File: config.mk
export PLATFORM = asap7
export DESIGN_NAME = udp_tx_arbiter_flat
export DESIGN_NICKNAME = d
export VERILOG_FILES = /design/src/rtl/udp_tx_arbiter_if.sv /design/src/rtl/udp_tx_arbiter.sv /design/src/flat_wrapper.sv
export SDC_FILE = /design/constraint.sdc
export NUM_CORES = 1
export LEC_CHECK = 0
export BUFFER_PORTS_ARGS = -buffer_cell BUFx2_ASAP7_75t_R
export CORE_ASPECT_RATIO = 0.7
export CORE_UTILIZATION = 44
export CORNER = TC
export CTS_CLUSTER_SIZE = 30
export DETAILED_ROUTE_END_ITERATION = 10
export GPL_TIMING_DRIVEN = 0
export PLACE_DENSITY_LB_ADDON = 0.25
export SLEW_MARGIN = 20
export SYNTH_ARGS = -nofsm -noshare
export SYNTH_HDL_FRONTEND = slang
export SYNTH_SLANG_ARGS = --single-unit
File: constraint.sdc
# times in ps, capacitances in fF
create_clock -name eth_tx_clk -period 610 [get_ports eth_tx_clk]
set_input_delay 61 -clock eth_tx_clk [delete_from_list [all_inputs] [get_ports eth_tx_clk]]
set_output_delay 61 -clock eth_tx_clk [all_outputs]
set_load 0.5 [all_outputs]
File: src/rtl/udp_tx_arbiter_if.sv
// Handshake and data bundle between the two packet sources, the arbiter and the UDP transmit engine.
// The master modport is the arbiter's view; the slave modport is the sources-plus-engine side.
interface udp_tx_arbiter_if;
    logic        src0_start_en;
    logic [15:0] src0_byte_num;
    logic [31:0] src0_tx_data;
    logic        src0_tx_req;
    logic        src0_tx_done;
    logic        src1_start_en;
    logic [15:0] src1_byte_num;
    logic [31:0] src1_tx_data;
    logic        src1_tx_req;
    logic        src1_tx_done;
    logic        udp_tx_start_en;
    logic [15:0] udp_tx_byte_num;
    logic [31:0] udp_tx_data;
    logic        udp_tx_req;
    logic        udp_tx_done;

    modport master (
        input  src0_start_en, src0_byte_num, src0_tx_data,
        input  src1_start_en, src1_byte_num, src1_tx_data,
        input  udp_tx_req, udp_tx_done,
        output src0_tx_req, src0_tx_done, src1_tx_req, src1_tx_done,
        output udp_tx_start_en, udp_tx_byte_num, udp_tx_data
    );

    modport slave (
        output src0_start_en, src0_byte_num, src0_tx_data,
        output src1_start_en, src1_byte_num, src1_tx_data,
        output udp_tx_req, udp_tx_done,
        input  src0_tx_req, src0_tx_done, src1_tx_req, src1_tx_done,
        input  udp_tx_start_en, udp_tx_byte_num, udp_tx_data
    );
endinterface

File: src/rtl/udp_tx_arbiter.sv
// Grants the single UDP transmit engine to one of two packet sources, with request
// queuing, round-robin or fixed selection, an inter-packet gap, a done timeout and drop counting.
module udp_tx_arbiter #(
    parameter int MAX_BYTES      = 1472,
    parameter int GAP_CYCLES     = 12,
    parameter int TIMEOUT_CYCLES = 65535
) (
    input  logic             eth_tx_clk,
    input  logic             rst,
    input  logic [1:0]       mode,
    udp_tx_arbiter_if.master bus,
    output logic             grant,
    output logic             busy,
    output logic [15:0]      drop_cnt,
    output logic             timeout_err
);
    localparam int TMO_W = $clog2(TIMEOUT_CYCLES + 1);

    typedef enum logic [1:0] {IDLE, START, BUSY, GAP} state_t;

    state_t           r_state;
    logic [1:0]       r_pend;
    logic [15:0]      r_len [2];
    logic             r_rrPtr;
    logic             r_grant;
    logic             r_busy;
    logic             r_startEn;
    logic             r_timeoutErr;
    logic [15:0]      r_byteNum;
    logic [15:0]      r_dropCnt;
    logic [TMO_W-1:0] r_tmo;
    logic [7:0]       r_gap;

    logic [1:0]  w_start;
    logic [1:0]  w_valid;
    logic [1:0]  w_drop;
    logic [1:0]  w_elig;
    logic [1:0]  w_clr;
    logic [1:0]  w_over;
    logic [15:0] w_byteNum [2];
    logic        w_tie;
    logic        w_pick;
    logic        w_doGrant;
    logic        w_inBusy;
    logic [16:0] w_dropSum;

    assign w_start      = {bus.src1_start_en, bus.src0_start_en};
    assign w_byteNum[0] = bus.src0_byte_num;
    assign w_byteNum[1] = bus.src1_byte_num;

    // A request consumed by this cycle's grant is not an overwrite when a new start arrives alongside it.
    always_comb begin
        w_valid   = '0;
        w_elig    = '0;
        w_clr     = '0;
        w_over    = '0;
        w_drop    = '0;
        w_tie     = 1'b0;
        w_pick    = 1'b0;
        w_doGrant = 1'b0;
        w_dropSum = '0;
        for (int i = 0; i < 2; i++) begin
            w_valid[i] = w_start[i] && (w_byteNum[i] != 16'd0) &&
                         (w_byteNum[i] <= 16'(MAX_BYTES));
        end
        case (mode)
            2'd0:    w_elig = {1'b0, r_pend[0]};
            2'd1:    w_elig = {r_pend[1], 1'b0};
            default: w_elig = r_pend;
        endcase
        w_tie     = mode[1] && (&r_pend);
        w_pick    = w_tie ? r_rrPtr : w_elig[1];
        w_doGrant = (r_state == IDLE) && (|w_elig);
        if (w_doGrant) begin
            w_clr[w_pick] = 1'b1;
        end
        for (int i = 0; i < 2; i++) begin
            w_over[i] = w_valid[i] && r_pend[i] && !w_clr[i];
            w_drop[i] = (w_start[i] && !w_valid[i]) || w_over[i];
        end
        w_dropSum = {1'b0, r_dropCnt} + 17'(w_drop[0]) + 17'(w_drop[1]);
    end

    always_ff @(posedge eth_tx_clk) begin
        if (rst) begin
            r_state      <= IDLE;
            r_pend       <= '0;
            r_len[0]     <= '0;
            r_len[1]     <= '0;
            r_rrPtr      <= 1'b0;
            r_grant      <= 1'b0;
            r_busy       <= 1'b0;
            r_startEn    <= 1'b0;
            r_timeoutErr <= 1'b0;
            r_byteNum    <= '0;
            r_dropCnt    <= '0;
            r_tmo        <= '0;
            r_gap        <= '0;
        end else begin
            r_startEn    <= 1'b0;
            r_timeoutErr <= 1'b0;
            for (int i = 0; i < 2; i++) begin
                if (w_valid[i]) begin
                    r_pend[i] <= 1'b1;
                    r_len[i]  <= w_byteNum[i];
                end else if (w_clr[i]) begin
                    r_pend[i] <= 1'b0;
                end
            end
            r_dropCnt <= w_dropSum[16] ? 16'hFFFF : w_dropSum[15:0];

            case (r_state)
                IDLE: begin
                    if (w_doGrant) begin
                        r_grant   <= w_pick;
                        r_byteNum <= r_len[w_pick];
                        r_startEn <= 1'b1;
                        r_busy    <= 1'b1;
                        r_state   <= START;
                        if (w_tie) begin
                            r_rrPtr <= ~r_rrPtr;
                        end
                    end
                end
                START: begin
                    r_tmo   <= '0;
                    r_state <= BUSY;
                end
                BUSY: begin
                    // Engine done wins over a timeout landing in the same cycle.
                    if (bus.udp_tx_done) begin
                        r_gap   <= '0;
                        r_state <= GAP;
                    end else if (r_tmo == TMO_W'(TIMEOUT_CYCLES - 1)) begin
                        r_timeoutErr <= 1'b1;
                        r_gap        <= '0;
                        r_state      <= GAP;
                    end else begin
                        r_tmo <= r_tmo + 1'b1;
                    end
                end
                GAP: begin
                    if (r_gap == 8'(GAP_CYCLES - 1)) begin
                        r_busy  <= 1'b0;
                        r_state <= IDLE;
                    end else begin
                        r_gap <= r_gap + 8'd1;
                    end
                end
                default: r_state <= IDLE;
            endcase
        end
    end

    assign w_inBusy = (r_state == BUSY);

    assign bus.src0_tx_req     = w_inBusy && !r_grant && bus.udp_tx_req;
    assign bus.src1_tx_req     = w_inBusy &&  r_grant && bus.udp_tx_req;
    assign bus.src0_tx_done    = w_inBusy && !r_grant && bus.udp_tx_done;
    assign bus.src1_tx_done    = w_inBusy &&  r_grant && bus.udp_tx_done;
    assign bus.udp_tx_data     = !w_inBusy ? 32'd0 :
                                 (r_grant ? bus.src1_tx_data : bus.src0_tx_data);
    assign bus.udp_tx_start_en = r_startEn;
    assign bus.udp_tx_byte_num = r_byteNum;

    assign grant       = r_grant;
    assign busy        = r_busy;
    assign drop_cnt    = r_dropCnt;
    assign timeout_err = r_timeoutErr;
endmodule

File: src/flat_wrapper.sv
// flat-port wrapper written by rule: the top's interface ports become plain ports
module udp_tx_arbiter_flat 
#(
    parameter int MAX_BYTES      = 1472,
    parameter int GAP_CYCLES     = 12,
    parameter int TIMEOUT_CYCLES = 65535
)
  (eth_tx_clk, rst, mode, grant, busy, drop_cnt, timeout_err, bus_src0_start_en, bus_src0_byte_num, bus_src0_tx_data, bus_src1_start_en, bus_src1_byte_num, bus_src1_tx_data, bus_udp_tx_req, bus_udp_tx_done, bus_src0_tx_req, bus_src0_tx_done, bus_src1_tx_req, bus_src1_tx_done, bus_udp_tx_start_en, bus_udp_tx_byte_num, bus_udp_tx_data);
  udp_tx_arbiter_if bus_i ();
  input  logic eth_tx_clk;
  input  logic rst;
  input  logic [1:0] mode;
  output logic grant;
  output logic busy;
  output logic [15:0] drop_cnt;
  output logic timeout_err;
  input wire logic [$bits(bus_i.src0_start_en)-1:0] bus_src0_start_en;
  input wire logic [$bits(bus_i.src0_byte_num)-1:0] bus_src0_byte_num;
  input wire logic [$bits(bus_i.src0_tx_data)-1:0] bus_src0_tx_data;
  input wire logic [$bits(bus_i.src1_start_en)-1:0] bus_src1_start_en;
  input wire logic [$bits(bus_i.src1_byte_num)-1:0] bus_src1_byte_num;
  input wire logic [$bits(bus_i.src1_tx_data)-1:0] bus_src1_tx_data;
  input wire logic [$bits(bus_i.udp_tx_req)-1:0] bus_udp_tx_req;
  input wire logic [$bits(bus_i.udp_tx_done)-1:0] bus_udp_tx_done;
  output wire logic [$bits(bus_i.src0_tx_req)-1:0] bus_src0_tx_req;
  output wire logic [$bits(bus_i.src0_tx_done)-1:0] bus_src0_tx_done;
  output wire logic [$bits(bus_i.src1_tx_req)-1:0] bus_src1_tx_req;
  output wire logic [$bits(bus_i.src1_tx_done)-1:0] bus_src1_tx_done;
  output wire logic [$bits(bus_i.udp_tx_start_en)-1:0] bus_udp_tx_start_en;
  output wire logic [$bits(bus_i.udp_tx_byte_num)-1:0] bus_udp_tx_byte_num;
  output wire logic [$bits(bus_i.udp_tx_data)-1:0] bus_udp_tx_data;
  assign bus_i.src0_start_en = bus_src0_start_en;
  assign bus_i.src0_byte_num = bus_src0_byte_num;
  assign bus_i.src0_tx_data = bus_src0_tx_data;
  assign bus_i.src1_start_en = bus_src1_start_en;
  assign bus_i.src1_byte_num = bus_src1_byte_num;
  assign bus_i.src1_tx_data = bus_src1_tx_data;
  assign bus_i.udp_tx_req = bus_udp_tx_req;
  assign bus_i.udp_tx_done = bus_udp_tx_done;
  assign bus_src0_tx_req = bus_i.src0_tx_req;
  assign bus_src0_tx_done = bus_i.src0_tx_done;
  assign bus_src1_tx_req = bus_i.src1_tx_req;
  assign bus_src1_tx_done = bus_i.src1_tx_done;
  assign bus_udp_tx_start_en = bus_i.udp_tx_start_en;
  assign bus_udp_tx_byte_num = bus_i.udp_tx_byte_num;
  assign bus_udp_tx_data = bus_i.udp_tx_data;
  udp_tx_arbiter #(.MAX_BYTES(MAX_BYTES), .GAP_CYCLES(GAP_CYCLES), .TIMEOUT_CYCLES(TIMEOUT_CYCLES)) u_core (.eth_tx_clk(eth_tx_clk), .rst(rst), .mode(mode), .bus(bus_i), .grant(grant), .busy(busy), .drop_cnt(drop_cnt), .timeout_err(timeout_err));
endmodule
==> out/summary.txt, run 1 <==
status -> finished, final reports clean
vias in the first global route -> 6072
share of post-route cells with drive strength above 1 -> 48.8%
r2r setup slk -> 68 ps
synthesized cell area -> 78.0 um^2
placed cell areas -> 93.0 um^2
Clock Pin Slew Worst Setup and Hold Paths -> 31 ps
post-synthesis register bit count -> 97
largest cells by area after synthesis -> DFFHQNx1 (36%), AND2x2 (8.6%), AOI21x1 (5.8%)
cell area after layout -> 94.8 um^2
Worst EP arrival -> 594 ps
Hold Path Class -> in -> reg
Yosys top cell area share -> 36.3%
Max VDD drop -> 1.67 mV
antenna cells -> 0
power per cell area -> 3570 nW/um^2
Mean Syn Cell Area -> 0.125 um^2
Crit path required time -> 662 ps
Final #Nets -> 915
first-pass GRT wire length -> 2870 um
total die area -> 235 um^2
Post-Route WL -> 1810 um
dpl hpwl -> 1450 um
ys flop type -> DFFHQNx1
Reg2Reg Depth -> 15
P_leak -> 0.0931 uW
final hold vios -> 0
TNS Setup -> 0 ps
CP delay by family, top -> simple AND/OR/NAND/NOR gates
Initial Utilization -> 45.5%
# setup viols final -> 0
maxcap violations -> 0
crit path cell chain -> INVx1 > AND3x1 > OR4x1 > BUFx2 > BUFx2 > AO21x1 > NAND2x1 > FAx1 > INVx1 > OR5x1 > BUFx3 > OR3x1 > OR2x2 > BUFx6f > AOI21x1
reg-to-reg critical path startpoint -> u_core.r_pend[0]
Worst Tran Pin Value -> 111 ps
Horiz. Die Dim -> 17.9 um
min-delay src -> bus_src0_byte_num[4]
Post-Syn Instances -> 625
Critical-path top delay cell -> DFFHQNx1
commonest cells in the netlist -> DFFHQNx1 (97), AND2x2 (77), INVx1 (63), AO21x1 (48), AOI21x1 (39)
Max Clk Rate -> 1850 MHz
Final Max Tran Viols -> 0
Final min period -> 542 ps
Startpoint Class -> flop
largest stage delay on the critical path -> 73 ps
CTS tree -> done
Power Total -> 339 uW
Skew-Pair Late Insertion Delay -> 67 ps
Synth area leader -> DFFHQNx1
post-detailed-route count of antenna-violating nets -> 0
Hold Path Stages -> 2
FILL cells -> 941
RSZ-0062 raised after global routing -> false
Hold EP -> u_core.r_len[0][4]
worst clock skew -> 5.38 ps
register area share after synthesis -> 36.3%
Area growth, synth to finish -> 21.6%
Boundary Pins -> 176
port buffer count -> 174
Tcrit/Tclk final -> 88.8%
vias per inst -> 7.12
Site Rows -> 40
CP bufs+invs -> 6
drt drc -> 0
CTS buffer count -> 9
Root Buffer -> BUFx4
Max clock buf depth -> 2
DR iter-0 viols -> 174
H-tree depth -> 3
worst setup path class -> reg -> reg
async set-reset flop share out of synthesis -> 0%
FF-to-FF End -> u_core.drop_cnt[0]
post-synthesis net count -> 730
post-synthesis cell type count -> 30
Post-CTS Hold Buffers -> 0
Yosys warnings -> 1
die height -> 13.1 um
Initial DRT Pass Iterations -> 4
Worst Path Max Fanout -> 10
routed via count -> 6369
post_cts resized -> 0
most frequent cell after synthesis -> DFFHQNx1
clk sinks -> 97
total grt overflow -> 0
drt wl/cell -> 2.02 um
Total GRT Usage -> 9.19%
Critical Path End Type -> flop
Core ar. -> 171 um^2
gpl congestion -> 0.586
Max-slew headroom -> 65.4%
largest net degree at the start of global routing -> 17
# Post-CTS Setup Buffers -> 0
## kinds of logic after synthesis
group	synth area share, %
xor gates and xnor gates	2.06
buffers and inverters	7.80
DFF	36.3
AOI/OAI and AO/OA	26.0
and+or+nand+nor	27.6
adders and majority gates	0.262
## sequential cells by signal (all words and copies together) (netlist names)
name / flops
u_core.grant: 1
u_core.drop_cnt: 16
u_core.busy: 1
u_core.r_tmo: 16
u_core.r_state: 2
u_core.bus.udp_tx_start_en: 1
u_core.r_gap: 8
u_core.r_rrPtr: 1
u_core.r_pend: 2
u_core.timeout_err: 1
u_core.r_len: 32
u_core.bus.udp_tx_byte_num: 16
## layer usage
layer	part of all wire, %	GRT usage [%]	wire length (um)	up-vias
M1	-	-	-	2525
M2	38	20.7	693	3267
M3	44	17.0	801	415
M4	9.3	3.33	168	162
M5	7.9	4.23	142	0
M6	0	0	0	0
M7	0	0	0	-
## cell usage in the layout, fill, tap and decap left out, types with 3 or more instances in the layout
cell and instances:
BUFx6f 3, NAND2x1 36, OAI21x1 18, AO21x1 48
XNOR2x2 7, AND2x2 77, INVx1 63, BUFx4 9
NOR2x1 18, BUFx3 3, DFFHQNx1 97, OA22x2 16
OA211x2 35, OR4x1 22, BUFx2 211, OR3x1 35
OR5x1 11, NOR3x1 3, AND4x1 3, AOI21x1 39
AND3x1 16, OR2x2 12, XOR2x2 3, OA21x2 12
## through the flow
step,cells,util (%),hold slack (ps),worst slack (ps)
2_1_floorplan,625,-,51.3,98.6
3_3_place_gp,879,54.2,53.8,54.6
3_5_place_dp,879,54.2,53.7,48.8
4_1_cts,895,55.3,21.5,71.9
5_1_grt,895,55.3,17.6,47.3
6_report,895,55.3,22.7,68.4
## power breakdown
part           switching, uW  internal (uW)  total, uW
clock                   66.7           38.6        105
combinational           18.7           23.4       42.2
sequential              1.64            190        191
total                   87.0            252        339
## how the worst max path moves through the flow
stage / cells after the start / end / slack (ps) / start
after global routing: 15 / u_core.drop_cnt[0] / 47 / u_core.r_pend[0]
after detailed placement: 16 / u_core.drop_cnt[0] / 49 / bus_src1_byte_num[10]
after CTS: 15 / u_core.drop_cnt[0] / 72 / u_core.r_pend[0]
final: 15 / u_core.drop_cnt[0] / 68 / u_core.r_pend[0]
after floorplan: 14 / u_core.drop_cnt[0] / 99 / bus_src0_byte_num[13]
after global placement: 16 / u_core.drop_cnt[0] / 55 / bus_src1_byte_num[10]
## cell type report
cell class / instances / area, um^2 / share of cell area [%]
sequential: 97 / 28.3 / 29.8
buffer: 42 / 3.32 / 3.51
timing repair buffer: 174 / 12.7 / 13.4
clock inverter: 4 / 0.627 / 0.661
inverter: 63 / 2.76 / 2.91
tap: 80 / 2.33 / 2.46
multi-input combinational: 423 / 43.6 / 46.0
clock buffer: 12 / 1.22 / 1.29
No activity file was read; power rests on OpenSTA's default activity.
==> inputs of run 2 (changes only) <==
--- a/config.mk
+++ b/config.mk
@@ -9,6 +9,7 @@
 export CORE_ASPECT_RATIO = 0.7
 export CORE_UTILIZATION = 44
 export CORNER = TC
+export CTS_BUF_LIST = BUFx4_ASAP7_75t_R BUFx8_ASAP7_75t_R
 export CTS_CLUSTER_SIZE = 30
 export DETAILED_ROUTE_END_ITERATION = 10
 export GPL_TIMING_DRIVEN = 0
==> out/summary.txt, run 2 (same netlist as run 1, synthesis figures left out) <==
vias per inst -> 7.11 (was 7.12)
power per cell area -> 3630 nW/um^2 (was 3570 nW/um^2)
Core ar. -> 171 um^2 (unchanged)
final hold vios -> 0 (unchanged)
Site Rows -> 40 (unchanged)
routed via count -> 6367 (was 6369)
dpl hpwl -> 1450 um (unchanged)
post_cts resized -> 0 (unchanged)
H-tree depth -> 3 (unchanged)
Startpoint Class -> flop (unchanged)
Tcrit/Tclk final -> 88.8% (about the same)
Gate power share -> 12.2% (was 12.4%)
clock power share -> 32.3% (was 31.1%)
gpl congestion -> 0.586 (unchanged)
Horiz. Die Dim -> 17.9 um (unchanged)
Skew-Pair Late Insertion Delay -> 66 ps (was 67 ps)
status -> finished, final reports clean (unchanged)
share of post-route cells with drive strength above 1 -> 48.8% (unchanged)
RSZ-0062 raised after global routing -> false (unchanged)
largest stage delay on the critical path -> 73 ps (about the same)
largest net degree at the start of global routing -> 17 (unchanged)
Worst Path Max Fanout -> 10 (unchanged)
Final #Nets -> 915 (unchanged)
worst setup path class -> reg -> reg (unchanged)
first-pass GRT wire length -> 2870 um (unchanged)
M3 WL post-DR -> 800 um (was 801 um)
clk sinks -> 97 (unchanged)
Critical Path End Type -> flop (unchanged)
Final Max Tran Viols -> 0 (unchanged)
Biggest register -> u_core.r_len (unchanged)
Max-slew headroom -> 65.4% (about the same)
Critical-path top delay cell -> DFFHQNx1 (unchanged)
Hold Path Class -> in -> reg (unchanged)
register share of total power -> 55.5% (was 56.5%)
# Post-CTS Setup Buffers -> 0 (unchanged)
vias in the first global route -> 6072 (unchanged)
Crit path required time -> 662 ps (about the same)
Post-CTS Hold Buffers -> 0 (unchanged)
post-detailed-route count of antenna-violating nets -> 0 (unchanged)
antenna cells -> 0 (unchanged)
Initial Utilization -> 45.5% (unchanged)
Post-Route WL -> 1810 um (unchanged)
die height -> 13.1 um (unchanged)
maxcap violations -> 0 (unchanged)
Max clock buf depth -> 2 (unchanged)
sw frac -> 25.2% (was 25.7%)
Routed M4 length -> 168 um (unchanged)
WL M2 -> 693 um (unchanged)
Clock Pin Slew Worst Setup and Hold Paths -> 30 ps (was 31 ps)
Worst EP arrival -> 594 ps (about the same)
Placed Instances -> 879 (unchanged)
CTS buffer count -> 9 (unchanged)
commonest non-fill, non-tap cell in the layout -> BUFx2 (unchanged)
worst clock skew -> 5.20 ps (was 5.38 ps)
port buffer count -> 174 (unchanged)
Total GRT Usage -> 9.19% (unchanged)
Final min period -> 542 ps (about the same)
Net Switching -> 86.7 uW (was 87.0 uW)
most frequent cells in the layout -> BUFx2 (210), DFFHQNx1 (97), AND2x2 (77), INVx1 (63), AO21x1 (48) (was BUFx2 (211), DFFHQNx1 (97), AND2x2 (77), INVx1 (63), AO21x1 (48))
# setup viols final -> 0 (unchanged)
Internal -> 258 uW (was 252 uW)
Worst Tran Pin Value -> 111 ps (about the same)
crit path cell chain -> INVx1 > AND3x1 > OR4x1 > BUFx2 > BUFx2 > AO21x1 > NAND2x1 > FAx1 > INVx1 > OR5x1 > BUFx3 > OR3x1 > OR2x2 > BUFx6f > AOI21x1 (unchanged)
Max VDD drop -> 1.67 mV (about the same)
total grt overflow -> 0 (unchanged)
Root Buffer -> BUFx4 (unchanged)
CTS tree -> done (unchanged)
max reg flops -> 32 (unchanged)
drt wl/cell -> 2.02 um (unchanged)
DR iter-0 viols -> 174 (unchanged)
Initial DRT Pass Iterations -> 4 (unchanged)
drt drc -> 0 (unchanged)
FILL cells -> 940 (was 941)
Area growth, synth to finish -> 21.8% (was 21.6%)
highest routed layer -> M5 (unchanged)
Final Non-Filler Cells -> 895 (unchanged)
P_leak -> 0.0933 uW (was 0.0931 uW)
TNS Setup -> 0 ps (unchanged)
Max Clk Rate -> 1850 MHz (about the same)
total die area -> 235 um^2 (unchanged)
Boundary Pins -> 176 (unchanged)
==> run 2: metal layers <==
metal,vias up,global-route usage [%]
M1,2525,-
M2,3265,20.7
M3,415,17.0
M4,162,3.33
M5,0,4.23
M6,0,0
M7,-,0
==> run 2: area by class of cell <==
class	instances	area, um^2	area share, %
multi-input combinational	423	43.6	45.9
sequential	97	28.3	29.8
timing repair buffer	174	12.7	13.4
buffer	42	3.32	3.50
inverter	63	2.76	2.90
tap	80	2.33	2.46
clock buffer	12	1.37	1.44
clock inverter	4	0.627	0.660
==> run 2: critical path, delay by kind of cell, from the launching register on <==
kind            cells  cell delay, ps
compound gates      2              40
fa+ha+maj           1              41
buf+inv             6             178
flops               1              73
simple gates        6             191
==> run 2: power groups by stage <==
stage / clock (uW) / sequential (uW) / combinational, uW
floorplan: 0 / 199 / 24.6
global placement: 0 / 200 / 41.4
detailed placement: 0 / 200 / 42.1
CTS: 112 / 191 / 42.2
global route: 118 / 191 / 44.1
finish: 111 / 191 / 42.2
==> run 2: path summary, 6_finish.rpt <==
| path | startpoint | end | slack, ps | depth (start not counted) |
|---|---|---|---|---|
| worst min register to register | u_core.r_len[0][12] | u_core.r_len[0][12] | 53 | 1 |
| worst min-delay path | bus_src0_byte_num[4] | u_core.r_len[0][4] | 23 | 2 |
| worst max register to register | u_core.r_pend[0] | u_core.drop_cnt[0] | 68 | 15 |
| worst max-delay path | u_core.r_pend[0] | u_core.drop_cnt[0] | 68 | 15 |
==> run 2: metrics by stage <==
| stage | hold WS [ps] | area (um^2) | setup slack, ps | power, uW | util (%) |
|---|---|---|---|---|---|
| global route | 17.5 | 95.0 | 47.1 | 353 | 55.4 |
| global placement | 53.8 | 93.0 | 54.6 | 241 | 54.2 |
| CTS | 21.7 | 95.0 | 71.8 | 346 | 55.4 |
| detailed placement | 53.7 | 93.0 | 48.8 | 242 | 54.2 |
| floorplan | 51.3 | 78.0 | 98.6 | 224 | - |
| finish | 23.0 | 95.0 | 68.3 | 345 | 55.4 |
==> inputs of run 3 (changes only) <==
--- a/config.mk
+++ b/config.mk
@@ -7,12 +7,11 @@
 export LEC_CHECK = 0
 export BUFFER_PORTS_ARGS = -buffer_cell BUFx2_ASAP7_75t_R
 export CORE_ASPECT_RATIO = 0.7
-export CORE_UTILIZATION = 44
+export CORE_UTILIZATION = 40
 export CORNER = TC
 export CTS_BUF_LIST = BUFx4_ASAP7_75t_R BUFx8_ASAP7_75t_R
 export CTS_CLUSTER_SIZE = 30
 export DETAILED_ROUTE_END_ITERATION = 10
-export GPL_TIMING_DRIVEN = 0
 export PLACE_DENSITY_LB_ADDON = 0.25
 export SLEW_MARGIN = 20
 export SYNTH_ARGS = -nofsm -noshare
==> out/summary.txt, run 3 (same netlist as run 1, synthesis figures left out) <==
dpl hpwl -> 1410 um (was 1450 um)
RSZ-0062 raised after global routing -> false (unchanged)
Gate power share -> 11.9% (was 12.2%)
worst clock skew -> 4.54 ps (was 5.20 ps)
Startpoint Class -> flop (unchanged)
port buffer count -> 175 (was 174)
CTS buffer count -> 9 (unchanged)
Root Buffer -> BUFx4 (unchanged)
crit path cell chain -> INVx1 > AND3x1 > NOR3x1 > OAI21x1 > OA21x2 > FAx1 > INVx1 > OR5x1 > OR3x1 > OR2x2 > AOI21x1 (was INVx1 > AND3x1 > OR4x1 > BUFx2 > BUFx2 > AO21x1 > NAND2x1 > FAx1 > INVx1 > OR5x1 > BUFx3 > OR3x1 > OR2x2 > BUFx6f > AOI21x1)
Worst EP arrival -> 570 ps (was 594 ps)
largest stage delay on the critical path -> 78 ps (was 73 ps)
status -> finished, final reports clean (unchanged)
CP delay by family, top -> simple AND/OR/NAND/NOR gates (unchanged)
gpl congestion -> 0.561 (was 0.586)
register share of total power -> 56.9% (was 55.5%)
share of post-route cells with drive strength above 1 -> 46.7% (was 48.8%)
Site Rows -> 42 (was 40)
Final min period -> 519 ps (was 542 ps)
max reg flops -> 32 (unchanged)
Routed M4 length -> 153 um (was 168 um)
Worst Path Max Fanout -> 17 (was 10)
WL M2 -> 713 um (was 693 um)
Boundary Pins -> 176 (unchanged)
Initial Utilization -> 41.3% (was 45.5%)
Tcrit/Tclk final -> 85.1% (was 88.8%)
routed via count -> 6291 (was 6367)
Hold Slack -> 24.0 ps (was 23.0 ps)
final hold vios -> 0 (unchanged)
largest net degree at the start of global routing -> 42 (was 17)
Initial DRT Pass Iterations -> 4 (unchanged)
post_cts resized -> 0 (unchanged)
Final #Nets -> 880 (was 915)
Critical Path Most Common Cell -> INVx1
Internal -> 257 uW (was 258 uW)
TNS Setup -> 0 ps (unchanged)
Post-CTS Hold Buffers -> 0 (unchanged)
Core ar. -> 189 um^2 (was 171 um^2)
Critical Path End Type -> flop (unchanged)
drt drc -> 0 (unchanged)
Biggest register -> u_core.r_len (unchanged)
Hold Path Class -> in -> reg (unchanged)
Placed Instances -> 848 (was 879)
Final Non-Filler Cells -> 864 (was 895)
Net Switching -> 79.9 uW (was 86.7 uW)
Reg2Reg Depth -> 11 (was 15)
Total GRT Usage -> 8.63% (was 9.19%)
Max VDD drop -> 1.27 mV (was 1.67 mV)
Final Max Tran Viols -> 0 (unchanged)
total die area -> 256 um^2 (was 235 um^2)
final design utilization -> 48.8% (was 55.4%)
sw frac -> 23.7% (was 25.2%)
total grt overflow -> 0 (unchanged)
Horiz. Die Dim -> 18.7 um (was 17.9 um)
Crit path required time -> 661 ps (was 662 ps)
CP bufs+invs -> 2 (was 6)
vias in the first global route -> 5994 (was 6072)
# Post-CTS Setup Buffers -> 0 (unchanged)
most frequent cells in the layout -> BUFx2 (175), DFFHQNx1 (97), AND2x2 (77), INVx1 (62), AO21x1 (48) (was BUFx2 (210), DFFHQNx1 (97), AND2x2 (77), INVx1 (63), AO21x1 (48))
WP depth -> 11 (was 15)
P_leak -> 0.0882 uW (was 0.0933 uW)
M3 WL post-DR -> 824 um (was 800 um)
Max Clk Rate -> 1930 MHz (was 1850 MHz)
die height -> 13.7 um (was 13.1 um)
power per cell area -> 3660 nW/um^2 (was 3630 nW/um^2)
vias per inst -> 7.28 (was 7.11)
post-detailed-route count of antenna-violating nets -> 0 (unchanged)
Hold Path Stages -> 2 (unchanged)
drt wl/cell -> 2.12 um (was 2.02 um)
antenna cells -> 0 (unchanged)
H-tree depth -> 3 (unchanged)
Max-slew headroom -> 33.0% (was 65.4%)
DR iter-0 viols -> 114 (was 174)
Worst Tran Pin Value -> 214 ps (was 111 ps)
# setup viols final -> 0 (unchanged)
Clock Pin Slew Worst Setup and Hold Paths -> 28 ps (was 30 ps)
Critical-path top delay cell -> OR5x1 (was DFFHQNx1)
clock power share -> 31.2% (was 32.3%)
Post-Route WL -> 1830 um (was 1810 um)
first-pass GRT wire length -> 2900 um (was 2870 um)
worst setup path class -> reg -> reg (unchanged)
clk sinks -> 97 (unchanged)
maxcap violations -> 0 (unchanged)
Skew-Pair Late Insertion Delay -> 67 ps (was 66 ps)
Area growth, synth to finish -> 18.1% (was 21.8%)
commonest non-fill, non-tap cell in the layout -> BUFx2 (unchanged)
Max clock buf depth -> 2 (unchanged)
CTS tree -> done (unchanged)
==> run 3: path summary, 6_finish.rpt <==
| path | slack, ps | start | end |
|---|---|---|---|
| hold / removal | 24 | bus_src0_byte_num[0] | u_core.r_len[0][0] |
| setup / recovery | 91 | u_core.r_pend[0] | u_core.drop_cnt[0] |
| setup reg to reg | 91 | u_core.r_pend[0] | u_core.drop_cnt[0] |
| hold reg to reg | 54 | u_core.r_len[0][14] | u_core.r_len[0][14] |
==> run 3: worst reg2reg max path: cells and delay by family (launching register included) <==
family                     cells  stage delay (ps)
adders and majority gates      1               36
DFF                            1               72
AOI/OAI and AO/OA              3               89
and+or+nand+nor                5              261
buffers and inverters          2               46
==> run 3: cell type report <==
| class | count | area, um^2 |
|---|---|---|
| fillers | 988 | 96.6 |
| multi-input cells | 423 | 43.6 |
| flip-flops and latches | 97 | 28.3 |
| repair buffers | 181 | 13.3 |
| inverters | 63 | 2.77 |
| well taps | 84 | 2.45 |
| clock buffers | 14 | 1.50 |
| clock inverters | 2 | 0.160 |
==> run 3: power by group through the flow <==
| stage | Sequential (uW) | Clock (uW) | Combinational [uW] |
|---|---|---|---|
| 6_report | 192 | 105 | 40.0 |
| 5_1_grt | 192 | 112 | 42.0 |
| 4_1_cts | 192 | 106 | 40.2 |
| 3_5_place_dp | 200 | 0 | 40.1 |
| 3_3_place_gp | 200 | 0 | 39.6 |
| 2_1_floorplan | 199 | 0 | 24.6 |
==> run 3: routing by layer <==
| metal | global-route usage, % | vias to the layer above | share of wire (%) |
|---|---|---|---|
| M1 | - | 2455 | - |
| M2 | 19.6 | 3262 | 39 |
| M3 | 15.8 | 400 | 45 |
| M4 | 3.13 | 174 | 8.4 |
| M5 | 3.91 | 0 | 7.5 |
| M6 | 0 | 0 | 0 |
| M7 | 0 | - | 0 |
==> run 3: metrics by stage <==
step / total power, uW / instance area, um^2 / setup WS, ps
6_report: 337 / 92.0 / 91.0
2_1_floorplan: 224 / 78.0 / 98.6
3_3_place_gp: 240 / 90.4 / 110
5_1_grt: 346 / 92.0 / 74.8
4_1_cts: 339 / 92.0 / 95.1
3_5_place_dp: 240 / 90.4 / 103
